**config.mk**
```make
export PLATFORM = asap7
export DESIGN_NAME = uart_tx
export DESIGN_NICKNAME = d
export VERILOG_FILES = /design/src/rtl/uart_pkg.sv /design/src/rtl/uart_bit_timer.sv /design/src/rtl/uart_tx.sv
export SDC_FILE = /design/constraint.sdc
export NUM_CORES = 1
export LEC_CHECK = 0
export BUFFER_PORTS_ARGS = -buffer_cell BUFx2_ASAP7_75t_R
export CAP_MARGIN = 20
export CORE_ASPECT_RATIO = 2
export CORE_MARGIN = 1
export CORE_UTILIZATION = 35
export CORNER = BC
export CTS_CLUSTER_SIZE = 14
export DETAILED_ROUTE_END_ITERATION = 12
export GPL_TIMING_DRIVEN = 0
export HOLD_SLACK_MARGIN = 12.0
export PLACE_DENSITY_LB_ADDON = 0.3
export SLEW_MARGIN = 20
export SYNTH_ARGS = -nofsm -noshare
export SYNTH_HDL_FRONTEND = slang
export SYNTH_SLANG_ARGS = --single-unit
```
**constraint.sdc**
```tcl
# times in ps, capacitances in fF
create_clock -name clk -period 270 [get_ports clk]
set_input_delay 13.5 -clock clk [delete_from_list [all_inputs] [get_ports clk]]
set_output_delay 13.5 -clock clk [all_outputs]
set_load 1 [all_outputs]
```
**src/rtl/uart_pkg.sv**
```systemverilog
// uart_pkg
// Shared definitions for the UART transmit and receive paths: the frame
// state encoding, frame geometry constants and the parity helper that both
// the transmitter and the receive-side checker use.
package uart_pkg;

   typedef enum logic [2:0] {
      ST_IDLE   = 3'd0,
      ST_START  = 3'd1,
      ST_DATA   = 3'd2,
      ST_PARITY = 3'd3,
      ST_STOP   = 3'd4
   } uart_state_e;

   localparam int DATA_BITS  = 8;
   localparam int FRAME_BITS = 11;

   // Even parity is the XOR of all bits; odd parity is its inverse.
   function automatic logic uart_parity(input logic [DATA_BITS-1:0] data,
                                        input logic                 odd);
      return odd ? ~^data : ^data;
   endfunction

endpackage

```
**src/rtl/uart_bit_timer.sv**
```systemverilog
// uart_bit_timer
// Counts clocks within one serial bit and flags the last clock of the bit.
// Ports:
//   clk, reset : clock and asynchronous active-high reset
//   clear      : forces the counter back to 0 (frame acceptance)
//   run        : counter advances only while a frame is in progress
//   bit_end    : high on the final clock of the current bit
module uart_bit_timer #(
   parameter int unsigned CLKS_PER_BIT = 8
) (
   input  logic clk,
   input  logic reset,
   input  logic clear,
   input  logic run,
   output logic bit_end
);

   localparam int unsigned CNT_W = (CLKS_PER_BIT > 1) ? $clog2(CLKS_PER_BIT) : 1;
   localparam logic [CNT_W-1:0] LAST = CNT_W'(CLKS_PER_BIT - 1);

   logic [CNT_W-1:0] cnt_q, cnt_d;

   // Wrap to 0 at each bit end so every bit lasts exactly CLKS_PER_BIT clocks.
   always_comb begin
      cnt_d = cnt_q;
      if (clear) begin
         cnt_d = '0;
      end else if (run) begin
         if (cnt_q == LAST) begin
            cnt_d = '0;
         end else begin
            cnt_d = cnt_q + 1'b1;
         end
      end
   end

   always_ff @(posedge clk or posedge reset) begin
      if (reset) begin
         cnt_q <= '0;
      end else begin
         cnt_q <= cnt_d;
      end
   end

   assign bit_end = run && (cnt_q == LAST);

endmodule

```
**src/rtl/uart_tx.sv**
```systemverilog
// uart_tx
// UART transmitter: accepts one byte over a valid/ready handshake and sends
// an 11-bit frame (start, 8 data bits LSB first, parity, stop) on tx.
// Ports:
//   clk, reset : clock and asynchronous active-high reset
//   tx_data    : byte to send, sampled only when accepted
//   tx_valid   : source has a byte
//   tx_ready   : block can accept (IDLE only)
//   tx         : registered serial line, idles high
//   tx_busy    : frame in progress
//   tx_done    : one-clock pulse after the stop bit completes
module uart_tx
   import uart_pkg::*;
#(
   parameter int unsigned CLKS_PER_BIT = 8,
   parameter bit          PARITY_ODD   = 1'b0
) (
   input  logic                 clk,
   input  logic                 reset,
   input  logic [DATA_BITS-1:0] tx_data,
   input  logic                 tx_valid,
   output logic                 tx_ready,
   output logic                 tx,
   output logic                 tx_busy,
   output logic                 tx_done
);

   uart_state_e          state_q, state_d;
   logic [DATA_BITS-1:0] shreg_q, shreg_d;
   logic [2:0]           idx_q, idx_d;
   logic                 parity_q, parity_d;
   logic                 tx_q, tx_d;
   logic                 tx_done_q, tx_done_d;
   logic                 accept;
   logic                 bit_end;

   assign tx_ready = (state_q == ST_IDLE);
   assign tx_busy  = ~tx_ready;
   assign accept   = tx_valid && tx_ready;

   uart_bit_timer #(
      .CLKS_PER_BIT(CLKS_PER_BIT)
   ) u_bit_timer (
      .clk    (clk),
      .reset  (reset),
      .clear  (accept),
      .run    (tx_busy),
      .bit_end(bit_end)
   );

   // tx is registered, so its next value is decoded from the next state;
   // that way the line changes on the same edge the state does.
   always_comb begin
      state_d   = state_q;
      shreg_d   = shreg_q;
      idx_d     = idx_q;
      parity_d  = parity_q;
      tx_done_d = 1'b0;
      tx_d      = 1'b1;

      case (state_q)
         ST_IDLE: begin
            if (accept) begin
               state_d  = ST_START;
               shreg_d  = tx_data;
               parity_d = uart_parity(tx_data, PARITY_ODD);
            end
         end
         ST_START: begin
            if (bit_end) begin
               state_d = ST_DATA;
               idx_d   = '0;
            end
         end
         ST_DATA: begin
            if (bit_end) begin
               shreg_d = shreg_q >> 1;
               idx_d   = idx_q + 1'b1;
               if (idx_q == 3'(DATA_BITS - 1)) begin
                  state_d = ST_PARITY;
               end
            end
         end
         ST_PARITY: begin
            if (bit_end) begin
               state_d = ST_STOP;
            end
         end
         ST_STOP: begin
            if (bit_end) begin
               state_d   = ST_IDLE;
               tx_done_d = 1'b1;
            end
         end
         default: begin
            state_d = ST_IDLE;
         end
      endcase

      case (state_d)
         ST_START:  tx_d = 1'b0;
         ST_DATA:   tx_d = shreg_d[0];
         ST_PARITY: tx_d = parity_d;
         default:   tx_d = 1'b1;
      endcase
   end

   always_ff @(posedge clk or posedge reset) begin
      if (reset) begin
         state_q   <= ST_IDLE;
         shreg_q   <= '0;
         idx_q     <= '0;
         parity_q  <= 1'b0;
         tx_q      <= 1'b1;
         tx_done_q <= 1'b0;
      end else begin
         state_q   <= state_d;
         shreg_q   <= shreg_d;
         idx_q     <= idx_d;
         parity_q  <= parity_d;
         tx_q      <= tx_d;
         tx_done_q <= tx_done_d;
      end
   end

   assign tx      = tx_q;
   assign tx_done = tx_done_q;

endmodule
```
=== After elaboration in Yosys (flattened, before gate mapping) ===
Index checks and enable logic that the tools add are counted.

* Add/sub/neg operators: 2
* Multipliers: 0
* Divide/modulo/power cells: 0
* Order comparisons: 0
* Equal/unequal tests: 12
* Shift-type cells: 0
* Muxes and demuxes: 21
* Bitwise operators: 1
* Reductions and logical operators: 8

{| class="wikitable"
|+ Operators by type and width
! cell !! count
|-
| 3-bit two-way mux || 11
|-
| 8-bit two-way mux || 2
|-
| 8-bit one-hot mux with 2 select lines || 1
|-
| 3-bit one-hot mux with 5 select lines || 1
|-
| 3-bit by 2-bit == test with 1-bit output, second input constant || 4
|-
| 3-bit == test, second input constant || 3
|-
| 8-bit XOR reduction || 1
|-
| 3-bit by 1-bit adder with 3-bit output, second input constant || 2
|-
| 3-bit by 1-bit == test with 1-bit output, second input constant || 2
|-
| 3-bit one-hot mux with 2 select lines || 1
|-
| 3-bit AND reduction || 2
|-
| 1-bit two-way mux || 4
|-
| 2-bit != test, second input constant || 2
|-
| 2-bit nonzero test || 2
|-
| 3-bit zero test || 1
|-
| 1-bit one-hot mux with 3 select lines || 1
|-
| 1-bit logical AND || 2
|-
| 2-bit by 1-bit != test with 1-bit output, second input constant || 1
|-
| 1-bit NOT || 1
|}

* Bits in registers: 20
* Bits in latches: 0
* Memory bits (writable): 0
* Memory bits (read-only): 0
* Input port bits: 11
* Output and inout port bits: 4
* Word-level logic and storage cells: 52
* Memories: 0

=== Longest topological paths before layout ===
Gate-level depths: netlist of the first run.

* Word-level depth: 7
* Depth in mapped cells: 7
* Depth with buffers taken out: 5

=== Modules after synthesis ===
Synthesis of the first run repeated with hierarchy kept, for this count alone.

* Cells, all modules: 116
* Area, all modules: 16.825 um^2

{| class="wikitable"
|+ Modules (own cells, without submodules)
! module !! instances !! cells an instance !! area each (um^2) !! sequential area each (um^2)
|-
| uart_tx || 1 || 99 || 14.347 || 6.444
|-
| uart_bit_timer || 1 || 17 || 2.479 || 1.137
|}

=== Worst setup path after synthesis of the first run ===
OpenSTA, ideal clock, no wires.

* Path kind: register to register
* Start: register state_q[0]
* End: register tx_q, in the netlist tx
* Setup time: 14.9 ps
* Arrival time: 155.6 ps
* Data required time: 255.1 ps
* Setup slack: 99.5 ps
* Cell stages (with the launch flop): 7
* Buffers on the path: 1
* Clock period less this slack: 170.5 ps
* Path through: DFFASRHQNx1 INVx1 AO21x1 OA211x2 BUFx6f AO31x2 NAND2x2

* Longest elaborated chain between the ends: 7
* Elaborated cells on any way between the ends: 24
* Those cells by class: eq/ne (7); mux (13); bitwise (1); reduce/logical (3)

{| class="wikitable"
|+ Ends and longest elaborated chain
! what !! line !! text
|-
| from (decl) || uart_tx.sv:28 || <nowiki>uart_state_e state_q, state_d;</nowiki>
|-
| from (signal assigned) || uart_tx.sv:117 || <nowiki>state_q <= state_d;</nowiki>
|-
| 3-bit zero test || uart_tx.sv:37, uart_tx.sv:61 ||
|-
| 1-bit NOT || uart_tx.sv:38 || <nowiki>assign tx_busy = ~tx_ready;</nowiki>
|-
| 1-bit logical AND || uart_bit_timer.sv:45 || <nowiki>assign bit_end = run && (cnt_q == LAST);</nowiki>
|-
| 3-bit two-way mux, on equally long branches || -- ||
|-
| 3-bit one-hot mux with 5 select lines * || uart_tx.sv:61 || <nowiki>case (state_q)</nowiki>
|-
| net state_d[0] || uart_tx.sv:28 ||
|-
| 3-bit by 2-bit == test with 1-bit output or 3-bit by 1-bit == test with 1-bit output (tied branches) || uart_tx.sv:100 || <nowiki>case (state_d)</nowiki>
|-
| 1-bit one-hot mux with 3 select lines * || uart_tx.sv:100 ||
|-
| net tx_d || uart_tx.sv:32 || <nowiki>logic tx_q, tx_d;</nowiki>
|-
| to (signal assigned) || uart_tx.sv:121 || <nowiki>tx_q <= tx_d;</nowiki>
|-
| to (decl) || uart_tx.sv:32 ||
|}

The timed path passes the listed nets; every way through them passes the cells marked *. The select of a mux whose other input is x is not followed.
A chain may end at the register's enable or synchronous reset.

=== Final worst setup path of the first run ===
Same ends and word-level chain as after synthesis.

==> results of run 1 <==
[logic make-up (layout without fill, tap and decap cells)]
group,Yosys count,count (layout),synth area share
AO/OA/AOI/OAI,32,32,0.226
AND/OR/NAND/NOR,28,28,0.168
buffers and inverters,27,64,0.101
flip-flops,20,20,0.430
XOR/XNOR,8,8,0.0727
other,1,20,0.00248
[final timing paths]
check	start	endpoint	slack, ps	depth (start not counted)
max in group asynchronous	reset	tx	200	3
hold / removal	reset	u_bit_timer.cnt_q[1]	17	3
setup reg to reg	state_q[0]	tx	87	6
min in group clk	tx_valid	u_bit_timer.cnt_q[0]	20	4
setup / recovery	state_q[0]	tx	87	6
hold reg to reg	idx_q[2]	idx_q[2]	48	1
[report_power, final]
part | internal [mW] | leakage (nW) | switching [mW]
clock | 0.0152 | 0.130 | 0.0330
sequential | 0.163 | 2.24 | 0.0297
combinational | 0.177 | 8.85 | 0.169
total | 0.355 | 11.2 | 0.231
[layout make-up]
| type | instances | area [µm²] |
|---|---|---|
| Fill cell | 250 | 25.0 |
| Multi-Input combinational cell | 68 | 8.24 |
| Sequential cell | 20 | 7.58 |
| Timing Repair Buffer | 34 | 2.48 |
| Tap cell | 72 | 2.10 |
| Inverter | 20 | 0.919 |
| Tie cell | 20 | 0.875 |
| Buffer | 7 | 0.860 |
| Clock buffer | 3 | 0.219 |
[timing repair]
| action | in CTS | in global routing |
|---|---|---|
| endpoints found under the hold margin | 30 | 0 |
| hold buffers | 20 | 0 |
| endpoints found under the setup margin | 0 | 0 |
| setup buffers | 0 | 0 |
[cells in the final DEF (no fill, tap or decap), types with 3 or more instances in the layout]
cell type,synthesis,layout
NOR2x1,4,4
TIEHIx1,1,20
INVx1,18,18
AO21x1,6,6
BUFx2,1,38
AND3x1,3,3
OAI21x1,5,5
DFFASRHQNx1,20,20
OA211x2,3,3
XNOR2x2,7,7
NAND2x1,5,5
OA21x2,6,6
OR3x1,3,3
AO222x2,6,6
BUFx6f,4,4
[sequential cells by signal, indices dropped and copies added (netlist names)]
| signal | cells |
|---|---|
| tx_done | 1 |
| u_bit_timer.cnt_q | 3 |
| state_q | 3 |
| shreg_q | 8 |
| parity_q | 1 |
| tx | 1 |
| idx_q | 3 |
[layer usage]
layer | up-vias | track usage | wire, µm
M1 | 491 | - | -
M2 | 696 | 0.0949 | 112
M3 | 42 | 0.109 | 176
M4 | 12 | 0.0108 | 11
M5 | 0 | 0.0194 | 12
M6 | 0 | 0 | 0
M7 | - | 0 | 0
[stage by stage]
| stage | cell area (µm²) | worst slack [ps] |
|---|---|---|
| 6_report | 23.3 | 87.2 |
| 5_1_grt | 23.3 | 83.6 |
| 4_1_cts | 23.3 | 88.0 |
| 3_5_place_dp | 21.6 | 90.8 |
| 3_3_place_gp | 21.6 | 89.9 |
| 2_1_floorplan | 18.5 | 99.5 |
[critical path, delay by kind of cell (launching register included)]
kind | cells | cell delay [ps]
flip-flops | 1 | 62
AO/OA/AOI/OAI | 3 | 60
buffers and inverters | 2 | 43
AND/OR/NAND/NOR | 1 | 7
==> metrics.cfg, run 1 <==
[power_and_ir_drop]
leakagePower_nw=11.2
ir_worst_vdd_v=0.00769
power_mw=0.586
powerDensity_nw_per_um2=25200

[cts]
cts_resized=0
cts.sinks=20
cts_tree=built
cts_made_buffers=3
clk_latency_ps=34
cts.htree.levels=1
clockBufferDepth=2
clockRootBuffer=BUFx2
cts.clk_slew.worst_paths_ps=24

[finish]
syn_to_final_growth_pct=31.9
antennaDiodeCount=0
fin_cells=244
nets=185
drive_gt1_frac=0.453
finish.utilization=0.482

[timing]
finalMaxSlewViolations=0
setup_tns_ps=0
fin_crit_sh=0.677
rsz0062_at_grt=no
worst_pin_slew_ps=129
relSlewSlack=0.597
fin_crit_ps=183
clock_skew_ps=2.54
final_hold_viol_count=0
finalSetupViolCount=0
hold_slack_ps=17.2
fmax_mhz=5470

[placed_design]
dp.cells=221
io_buffer_count=14
routabilityCongestion=0.483
dpl.hpwl_um=239

[grt]
grt_pass1_wl_um=547
grt_pass1_vias=1285
grt_use_total=0.0486
grt_max_degree=21
gr-total-overflow=0

[yosys]
synth_top_area_frac=0.430
synth_ff_type=DFFASRHQNx1
ys_ff_latch=20
yosysSeqAreaShare=0.430
synth_cell_types=35
yosysWarnings=1
syn_inst=116
async_flop_share=1.00
synthTopCellsByArea=DFFASRHQNx1 43%, XNOR2x2 6.4%, AO222x2 6.0%
yosysMostFrequentCell=DFFASRHQNx1
synth_area_leader_cell=DFFASRHQNx1
syn_avg_cell_area_um2=0.152
synth_common_cells=20 x DFFASRHQNx1, 18 x INVx1, 7 x XNOR2x2
syn-cell-area_um2=17.6

[routing]
drt_pass1_iterations=2
ant_nets=0
drtIter0Drc=21
wl_per_cell_um=1.28
vias=1241
viasPerCell=5.09
routed_wl_um=312
drc=0

[floorplan]
coreArea_um2=48.3
rows=36
start_util=0.365
boundaryPins=15
die_area_um2=84.5
dieHeight_um=12.0
die_width_um=7.02

[setup_path]
cpPeakStageDelay_ps=62
cp_data_arrival_time_ps=206
cpMaxStageDelayCell=DFFASRHQNx1
crit_path_max_fanout=8
required_ps=293
path_cells=INVx1 > AO21x1 > OA211x2 > BUFx6f > AO31x2 > NAND2x2
end_kind=flip-flop
start_kind=flip-flop
crit_type=flip-flop to flip-flop

[flow_run]
max_cap_viol_count=0

[min_path]
worstHoldPathType=input port to asynchronous set/reset pin

[status]
status=finished, final reports clean

Power figures use the tool's default switching activity.
==> run 2, diff against run 1 <==
--- a/config.mk
+++ b/config.mk
@@ -5,6 +5,7 @@
 export SDC_FILE = /design/constraint.sdc
 export NUM_CORES = 1
 export LEC_CHECK = 0
+export ABC_AREA = 1
 export BUFFER_PORTS_ARGS = -buffer_cell BUFx2_ASAP7_75t_R
 export CAP_MARGIN = 20
 export CORE_ASPECT_RATIO = 2
==> constraint.sdc (replaced) <==
# times in ps, capacitances in fF
create_clock -name clk -period 155 [get_ports clk]
set_input_delay 7.75 -clock clk [delete_from_list [all_inputs] [get_ports clk]]
set_output_delay 7.75 -clock clk [all_outputs]
set_load 1 [all_outputs]
==> run 2 against run 1 <==
Net effect: the run now ends with setup timing unresolved; critical path depth up 1; critical path type unchanged; die area increased by 3.2%; global-route usage is 0.85 points higher; hold slack worse by 3.9 ps; sequential cell count is the same; total power fell by 47%; combinational power fell by 82%; sequential share of layout area down 5.5 points; wire length rose by 21%; utilization is 7.1 points higher; maximum frequency rose by 11%.
==> metrics.cfg, run 2 <==
[grt]
grt_use_total=0.0572
gr-total-overflow=0
grt_max_degree=21
grt_pass1_vias=1473
grt_pass1_wl_um=637

[placed_design]
dpl.hpwl_um=254
routabilityCongestion=0.501
dp.cells=235
placed_area_um2=22.5
io_buffer_count=14

[flow_run]
max_cap_viol_count=0

[yosys]
synth_top_area_frac=0.413
synth-simple-area-share=0.273
yosysSeqAreaShare=0.413
async_flop_share=1.00
synth_area_leader_cell=DFFASRHQNx1
syn_inst=128
synthTopCellsByArea=DFFASRHQNx1 41%, NAND2x1 10%, XOR2x2 7.0%
syn_avg_cell_area_um2=0.144
yosys.area_share.adder=0
synth_compound_area_frac=0.164
synth_comb_area_leader=simple AND/OR/NAND/NOR gates
synth_cell_types=25
synthXorXnorAreaFrac=0.0698
synth_ff_type=DFFASRHQNx1
ys_ff_latch=20
yosysWarnings=1
synth_common_cells=22 x INVx1, 22 x NAND2x1, 20 x DFFASRHQNx1, 11 x NOR2x1, 8 x XOR2x2
syn-cell-area_um2=18.4

[timing]
relSlewSlack=0.597
fin_crit_ps=165
finalSetupViolCount=14
finalMaxSlewViolations=0
fin_crit_sh=1.07
worst_pin_slew_ps=129
fmax_mhz=6060
final_hold_viol_count=0
clock_skew_ps=3.06
setup_ws_ps=-10.1
hold_slack_ps=13.4
setup_tns_ps=-67.8
rsz0062_at_grt=yes

[routing]
vias=1331
m2_length_um=108
dr_wl_m3_um=240
ant_nets=0
drc=0
routed_wl_um=376
wl_per_cell_um=1.31
wl_m4_um=12
drtIter0Drc=36
viasPerCell=4.62
drt_pass1_iterations=2

[cts]
clockBufferDepth=2
clockRootBuffer=BUFx2
clk_latency_ps=35
cts.htree.levels=1
cts.clk_slew.worst_paths_ps=27
cts_made_buffers=3
cts_tree=built
cts.sinks=20

[finish]
final_common_cell=BUFx2
fin_cells=288
nets=226
nFillCells=243
fin_area_um2=28.0
drive_gt1_frac=0.472
top_register=shreg_q
largest_reg_flops=8
most-common-layout-cells=41 x BUFx2, 20 x INVx1, 20 x DFFASRHQNx1, 20 x TIEHIx1, 19 x BUFx3
antennaDiodeCount=0
syn_to_final_growth_pct=52.6

[power_and_ir_drop]
power_mw=0.312
powerDensity_nw_per_um2=11100
ir_worst_vdd_v=0.00404
leakagePower_nw=18.4

[setup_path]
path_cells=BUFx6f > INVx4 > NAND3x2 > BUFx3 > OAI21x1 > BUFx6f > AO32x1
cpMaxStageDelayCell=DFFASRHQNx1
cpPeakStageDelay_ps=46
cp_data_arrival_time_ps=187
start_kind=flip-flop
required_ps=177
crit_top_cell=BUFx6f
crit_type=flip-flop to flip-flop
crit_path_max_fanout=7
end_kind=flip-flop

[floorplan]
die_width_um=7.12
start_util=0.362
boundaryPins=15
rows=37
dieHeight_um=12.2
die_area_um2=87.2
coreArea_um2=50.7

[status]
violations=setup timing
status=finished with violations

[min_path]
worstHoldPathType=input port to flip-flop

## run 2: cell count changes in the layout (fill, tap and decap cells not counted), moves of 6 or more
cell,before,now
AO222x2,6,0
BUFx3,1,19
NAND2x1,5,15
NAND2x2,1,7
XNOR2x2,7,0
XOR2x2,1,8
## run 2: critical path, delay by kind of cell, from the launching register on
| family | cells | cell delay [ps] |
|---|---|---|
| DFF | 1 | 46 |
| AOI/OAI and AO/OA | 2 | 29 |
| and+or+nand+nor | 1 | 12 |
| buffers and inverters | 4 | 61 |
## run 2: path summary, 6_finish.rpt
| check | start | slack (ps) | depth (start not counted) | to |
|---|---|---|---|---|
| worst max register to register | state_q[1] | -10 | 7 | shreg_q[7] |
| max in group asynchronous | reset | 80 | 4 | tx |
| min in group asynchronous | reset | 23 | 4 | u_bit_timer.cnt_q[0] |
| worst min register to register | idx_q[2] | 39 | 1 | idx_q[2] |
| worst max-delay path | state_q[1] | -10 | 7 | shreg_q[7] |
| worst min-delay path | tx_data[7] | 13 | 4 | shreg_q[7] |
## run 2: timing repair
action,in CTS,in global routing
resized for setup,10,12
endpoints found under the setup margin,16,17
setup buffers,17,6
hold endpoints to repair,30,0
cloned,0,0
hold buffers,26,0
pin swaps,10,10
## run 2: area by class of cell
cell class                      count  area [µm²]  share of cell area
Buffer                              3       0.437              0.0156
Clock buffer                        4       0.394              0.0140
Inverter                           23        1.08              0.0385
Multi-Input combinational cell     81        10.2               0.364
Sequential cell                    20        7.58               0.270
Tap cell                           74        2.16              0.0770
Tie cell                           20       0.875              0.0312
Timing Repair Buffer               63        5.31               0.189
## run 2: kinds of logic (layout without fill, tap and decap cells)
kind of cell | after synthesis | count (layout)
and+or+nand+nor | 48 | 48
xor gates and xnor gates | 8 | 8
other | 1 | 20
DFF | 20 | 20
buffers and inverters | 26 | 93
AOI/OAI and AO/OA | 25 | 25
## run 2: per-stage QoR
stage | setup WS (ps) | util
finish | -10.1 | 0.553
detailed placement | -37.5 | 0.444
floorplan | -24.7 | -
global route | -15.8 | 0.553
CTS | -7.50 | 0.529
global placement | -37.2 | 0.444
## run 2: power breakdown
| group | total, mW | internal (mW) | leakage (nW) | switching, mW |
|---|---|---|---|---|
| sequential | 0.131 | 0.129 | 2.18 | 0.00177 |
| clock | 0.117 | 0.0553 | 0.283 | 0.0622 |
| combinational | 0.0640 | 0.0347 | 15.9 | 0.0293 |
## run 2: layer usage
| metal | vias up | global-route usage | share of wire |
|---|---|---|---|
| M4 | 14 | 0.0102 | 0.032 |
| M7 | - | 0 | 0 |
| M6 | 0 | 0 | 0 |
| M5 | 0 | 0.0207 | 0.037 |
| M3 | 34 | 0.145 | 0.64 |
| M2 | 728 | 0.0933 | 0.29 |
| M1 | 555 | - | - |
==> run 3, diff against run 2 <==
--- a/config.mk
+++ b/config.mk
@@ -12,6 +12,7 @@
 export CORE_MARGIN = 1
 export CORE_UTILIZATION = 35
 export CORNER = BC
+export CTS_BUF_LIST = BUFx4_ASAP7_75t_R
 export CTS_CLUSTER_SIZE = 14
 export DETAILED_ROUTE_END_ITERATION = 12
 export GPL_TIMING_DRIVEN = 0
==> run 3 against run 2 <==
Net effect: the flow still finishes with violations (setup timing); maximum frequency rose by 1.5%; clock power shrank 4%; combinational power decreased by 0.6%; cell area down 5.0%; clock skew fell by 0.80 ps; hold slack better by 2.1 ps; global-route usage grew 0.058 points; wire length shrank 2.7%; register-to-register slack better by 3 ps; die area did not move; non-clock buffer count is 7 lower; critical path type unchanged; critical endpoint is now tx; largest cell class unchanged; largest power group unchanged.
==> metrics.cfg, run 3 (synthesis results as in run 2) <==
[status]
status=finished with violations
violations=setup timing

[placed_design]
dpl.hpwl_um=254
routabilityCongestion=0.501
io_buffer_count=14
placed_area_um2=22.5
dp.cells=235
pre_cts_ws_ps=-37.5

[finish]
nets=219
finish.utilization=0.525
nFillCells=252
fin_area_um2=26.6
largest_reg_flops=8
drive_gt1_frac=0.415
top_register=shreg_q
most-common-layout-cells=41 x BUFx2, 21 x INVx1, 20 x NAND2x1, 20 x DFFASRHQNx1, 20 x TIEHIx1
antennaDiodeCount=0
final_common_cell=BUFx2
syn_to_final_growth_pct=45.0
fin_cells=281

[power_and_ir_drop]
comb_power_share=0.208
ir_worst_vdd_v=0.00411
p_sw_frac=0.304
powerDensity_nw_per_um2=11500
p_int_mw=0.213
p_sw_mw=0.0932
leakagePower_nw=16.1
power_mw=0.306
clkPwrFrac=0.365
p_seq_frac=0.428

[setup_path]
crit_top_cell=OAI21x1
cpMaxStageDelayCell=DFFASRHQNx1
r2r-start=state_q[0]
cp_data_arrival_time_ps=190
path_cells=BUFx6f > NAND3x2 > NOR2x2 > AOI21x1 > INVx1 > NOR2x1 > OAI21x1 > OAI21x1
reg2reg_depth=8
cpPeakStageDelay_ps=44
crit_type=flip-flop to flip-flop
crit_family=simple AND/OR/NAND/NOR gates
critPathLaunch=state_q[0]
r2r_slack_ps=-8
r2r_end=tx
end_kind=flip-flop
start_kind=flip-flop
crit_path_max_fanout=6
critPathBufInv=2
required_ps=183

[routing]
drt_pass1_iterations=3
drc=0
ant_nets=0
vias=1314
wl_per_cell_um=1.30
viasPerCell=4.68
routed_wl_um=366
drtIter0Drc=35

[timing]
clock_skew_ps=2.26
fin_crit_sh=1.05
setup_ws_ps=-7.64
finalMaxSlewViolations=0
final_hold_viol_count=0
fin_crit_ps=163
fmax_mhz=6150
finalSetupViolCount=12
rsz0062_at_grt=yes
relSlewSlack=0.604
worst_pin_slew_ps=127

[grt]
grt_pass1_wl_um=643
grt_pass1_vias=1475
grt_max_degree=21
gr-total-overflow=0
use_m2=0.0920
grt_use_total=0.0577
use_m3=0.149
grt_util_m4=0.00871
busiest_layer=M3

[cts]
cts_tree=built
clk_latency_ps=39
clockBufferDepth=2
cts.clk_slew.worst_paths_ps=18
cts_made_buffers=3
clockRootBuffer=BUFx4
cts.sinks=20
cts.htree.levels=1

[floorplan]
coreArea_um2=50.7
boundaryPins=15
rows=37
die_area_um2=87.2
dieHeight_um=12.2
start_util=0.362
die_width_um=7.12

[min_path]
worstHoldPathType=input port to flip-flop
min_delay_path_depth=6
hold-path-endpoint=shreg_q[0]
hp-start=tx_data[0]

[flow_run]
max_cap_viol_count=0

[run 3: cell count changes in the layout (fill, tap and decap cells not counted), moves of 3 or more]
| cell | previous run | this run |
|---|---|---|
| NAND2x1 | 15 | 20 |
| BUFx4 | 0 | 3 |
| BUFx6f | 9 | 6 |
| BUFx3 | 19 | 12 |
| NAND2x2 | 7 | 2 |
[run 3: tightest hold or removal path, cell delays in order]
cell,delay [ps]
BUFx2,11
BUFx2,13
INVx1,7
NOR3x1,11
NOR2x1,7
NAND2x1,9
[run 3: power groups by stage]
stage	clock, mW	sequential [mW]	combinational, mW
after floorplan	0	0.134	0.0365
after global placement	0	0.135	0.0479
after detailed placement	0	0.135	0.0484
after CTS	0.112	0.131	0.0630
after global routing	0.118	0.131	0.0667
final	0.112	0.131	0.0636
[run 3: worst max path at each step]
| stage | endpoint | slack [ps] | depth (start not counted) |
|---|---|---|---|
| floorplan | tx | -25 | 8 |
| global placement | tx | -37 | 8 |
| detailed placement | tx | -38 | 8 |
| CTS | idx_q[0] | -7 | 7 |
| global route | tx | -15 | 8 |
| finish | tx | -8 | 8 |
[run 3: timing repair]
action                     4_1_cts  5_1_grt
setup endpoints to repair       16       13
gates resized for setup          9        0
pin swaps                       10       10
setup buffers                   15        0
hold buffers                    27        0
hold endpoints to repair        31        0
cloned                           0        0
[run 3: through the flow]
stage / TNS [ps] / hold slack, ps
2_1_floorplan: -77.5 / 9.12
3_3_place_gp: -241 / 24.4
3_5_place_dp: -254 / 24.7
4_1_cts: -31.6 / 14.7
5_1_grt: -114 / 17.3
6_report: -56.3 / 15.5
[run 3: final cells by class]
class | instances | area (µm²) | share of cell area
Timing Repair Buffer | 56 | 4.48 | 0.168
Tie cell | 20 | 0.875 | 0.0328
Sequential cell | 20 | 7.58 | 0.285
Clock buffer | 3 | 0.306 | 0.0115
Clock inverter | 1 | 0.0583 | 0.00219
Buffer | 3 | 0.437 | 0.0164
Multi-Input combinational cell | 81 | 9.68 | 0.363
Tap cell | 74 | 2.16 | 0.0810
Inverter | 23 | 1.06 | 0.0400
[run 3: routing by layer]
| layer | routed length (µm) | vias up |
|---|---|---|
| M1 | - | 541 |
| M2 | 106 | 732 |
| M3 | 239 | 29 |
| M4 | 8 | 12 |
| M5 | 12 | 0 |
| M6 | 0 | 0 |
| M7 | 0 | - |
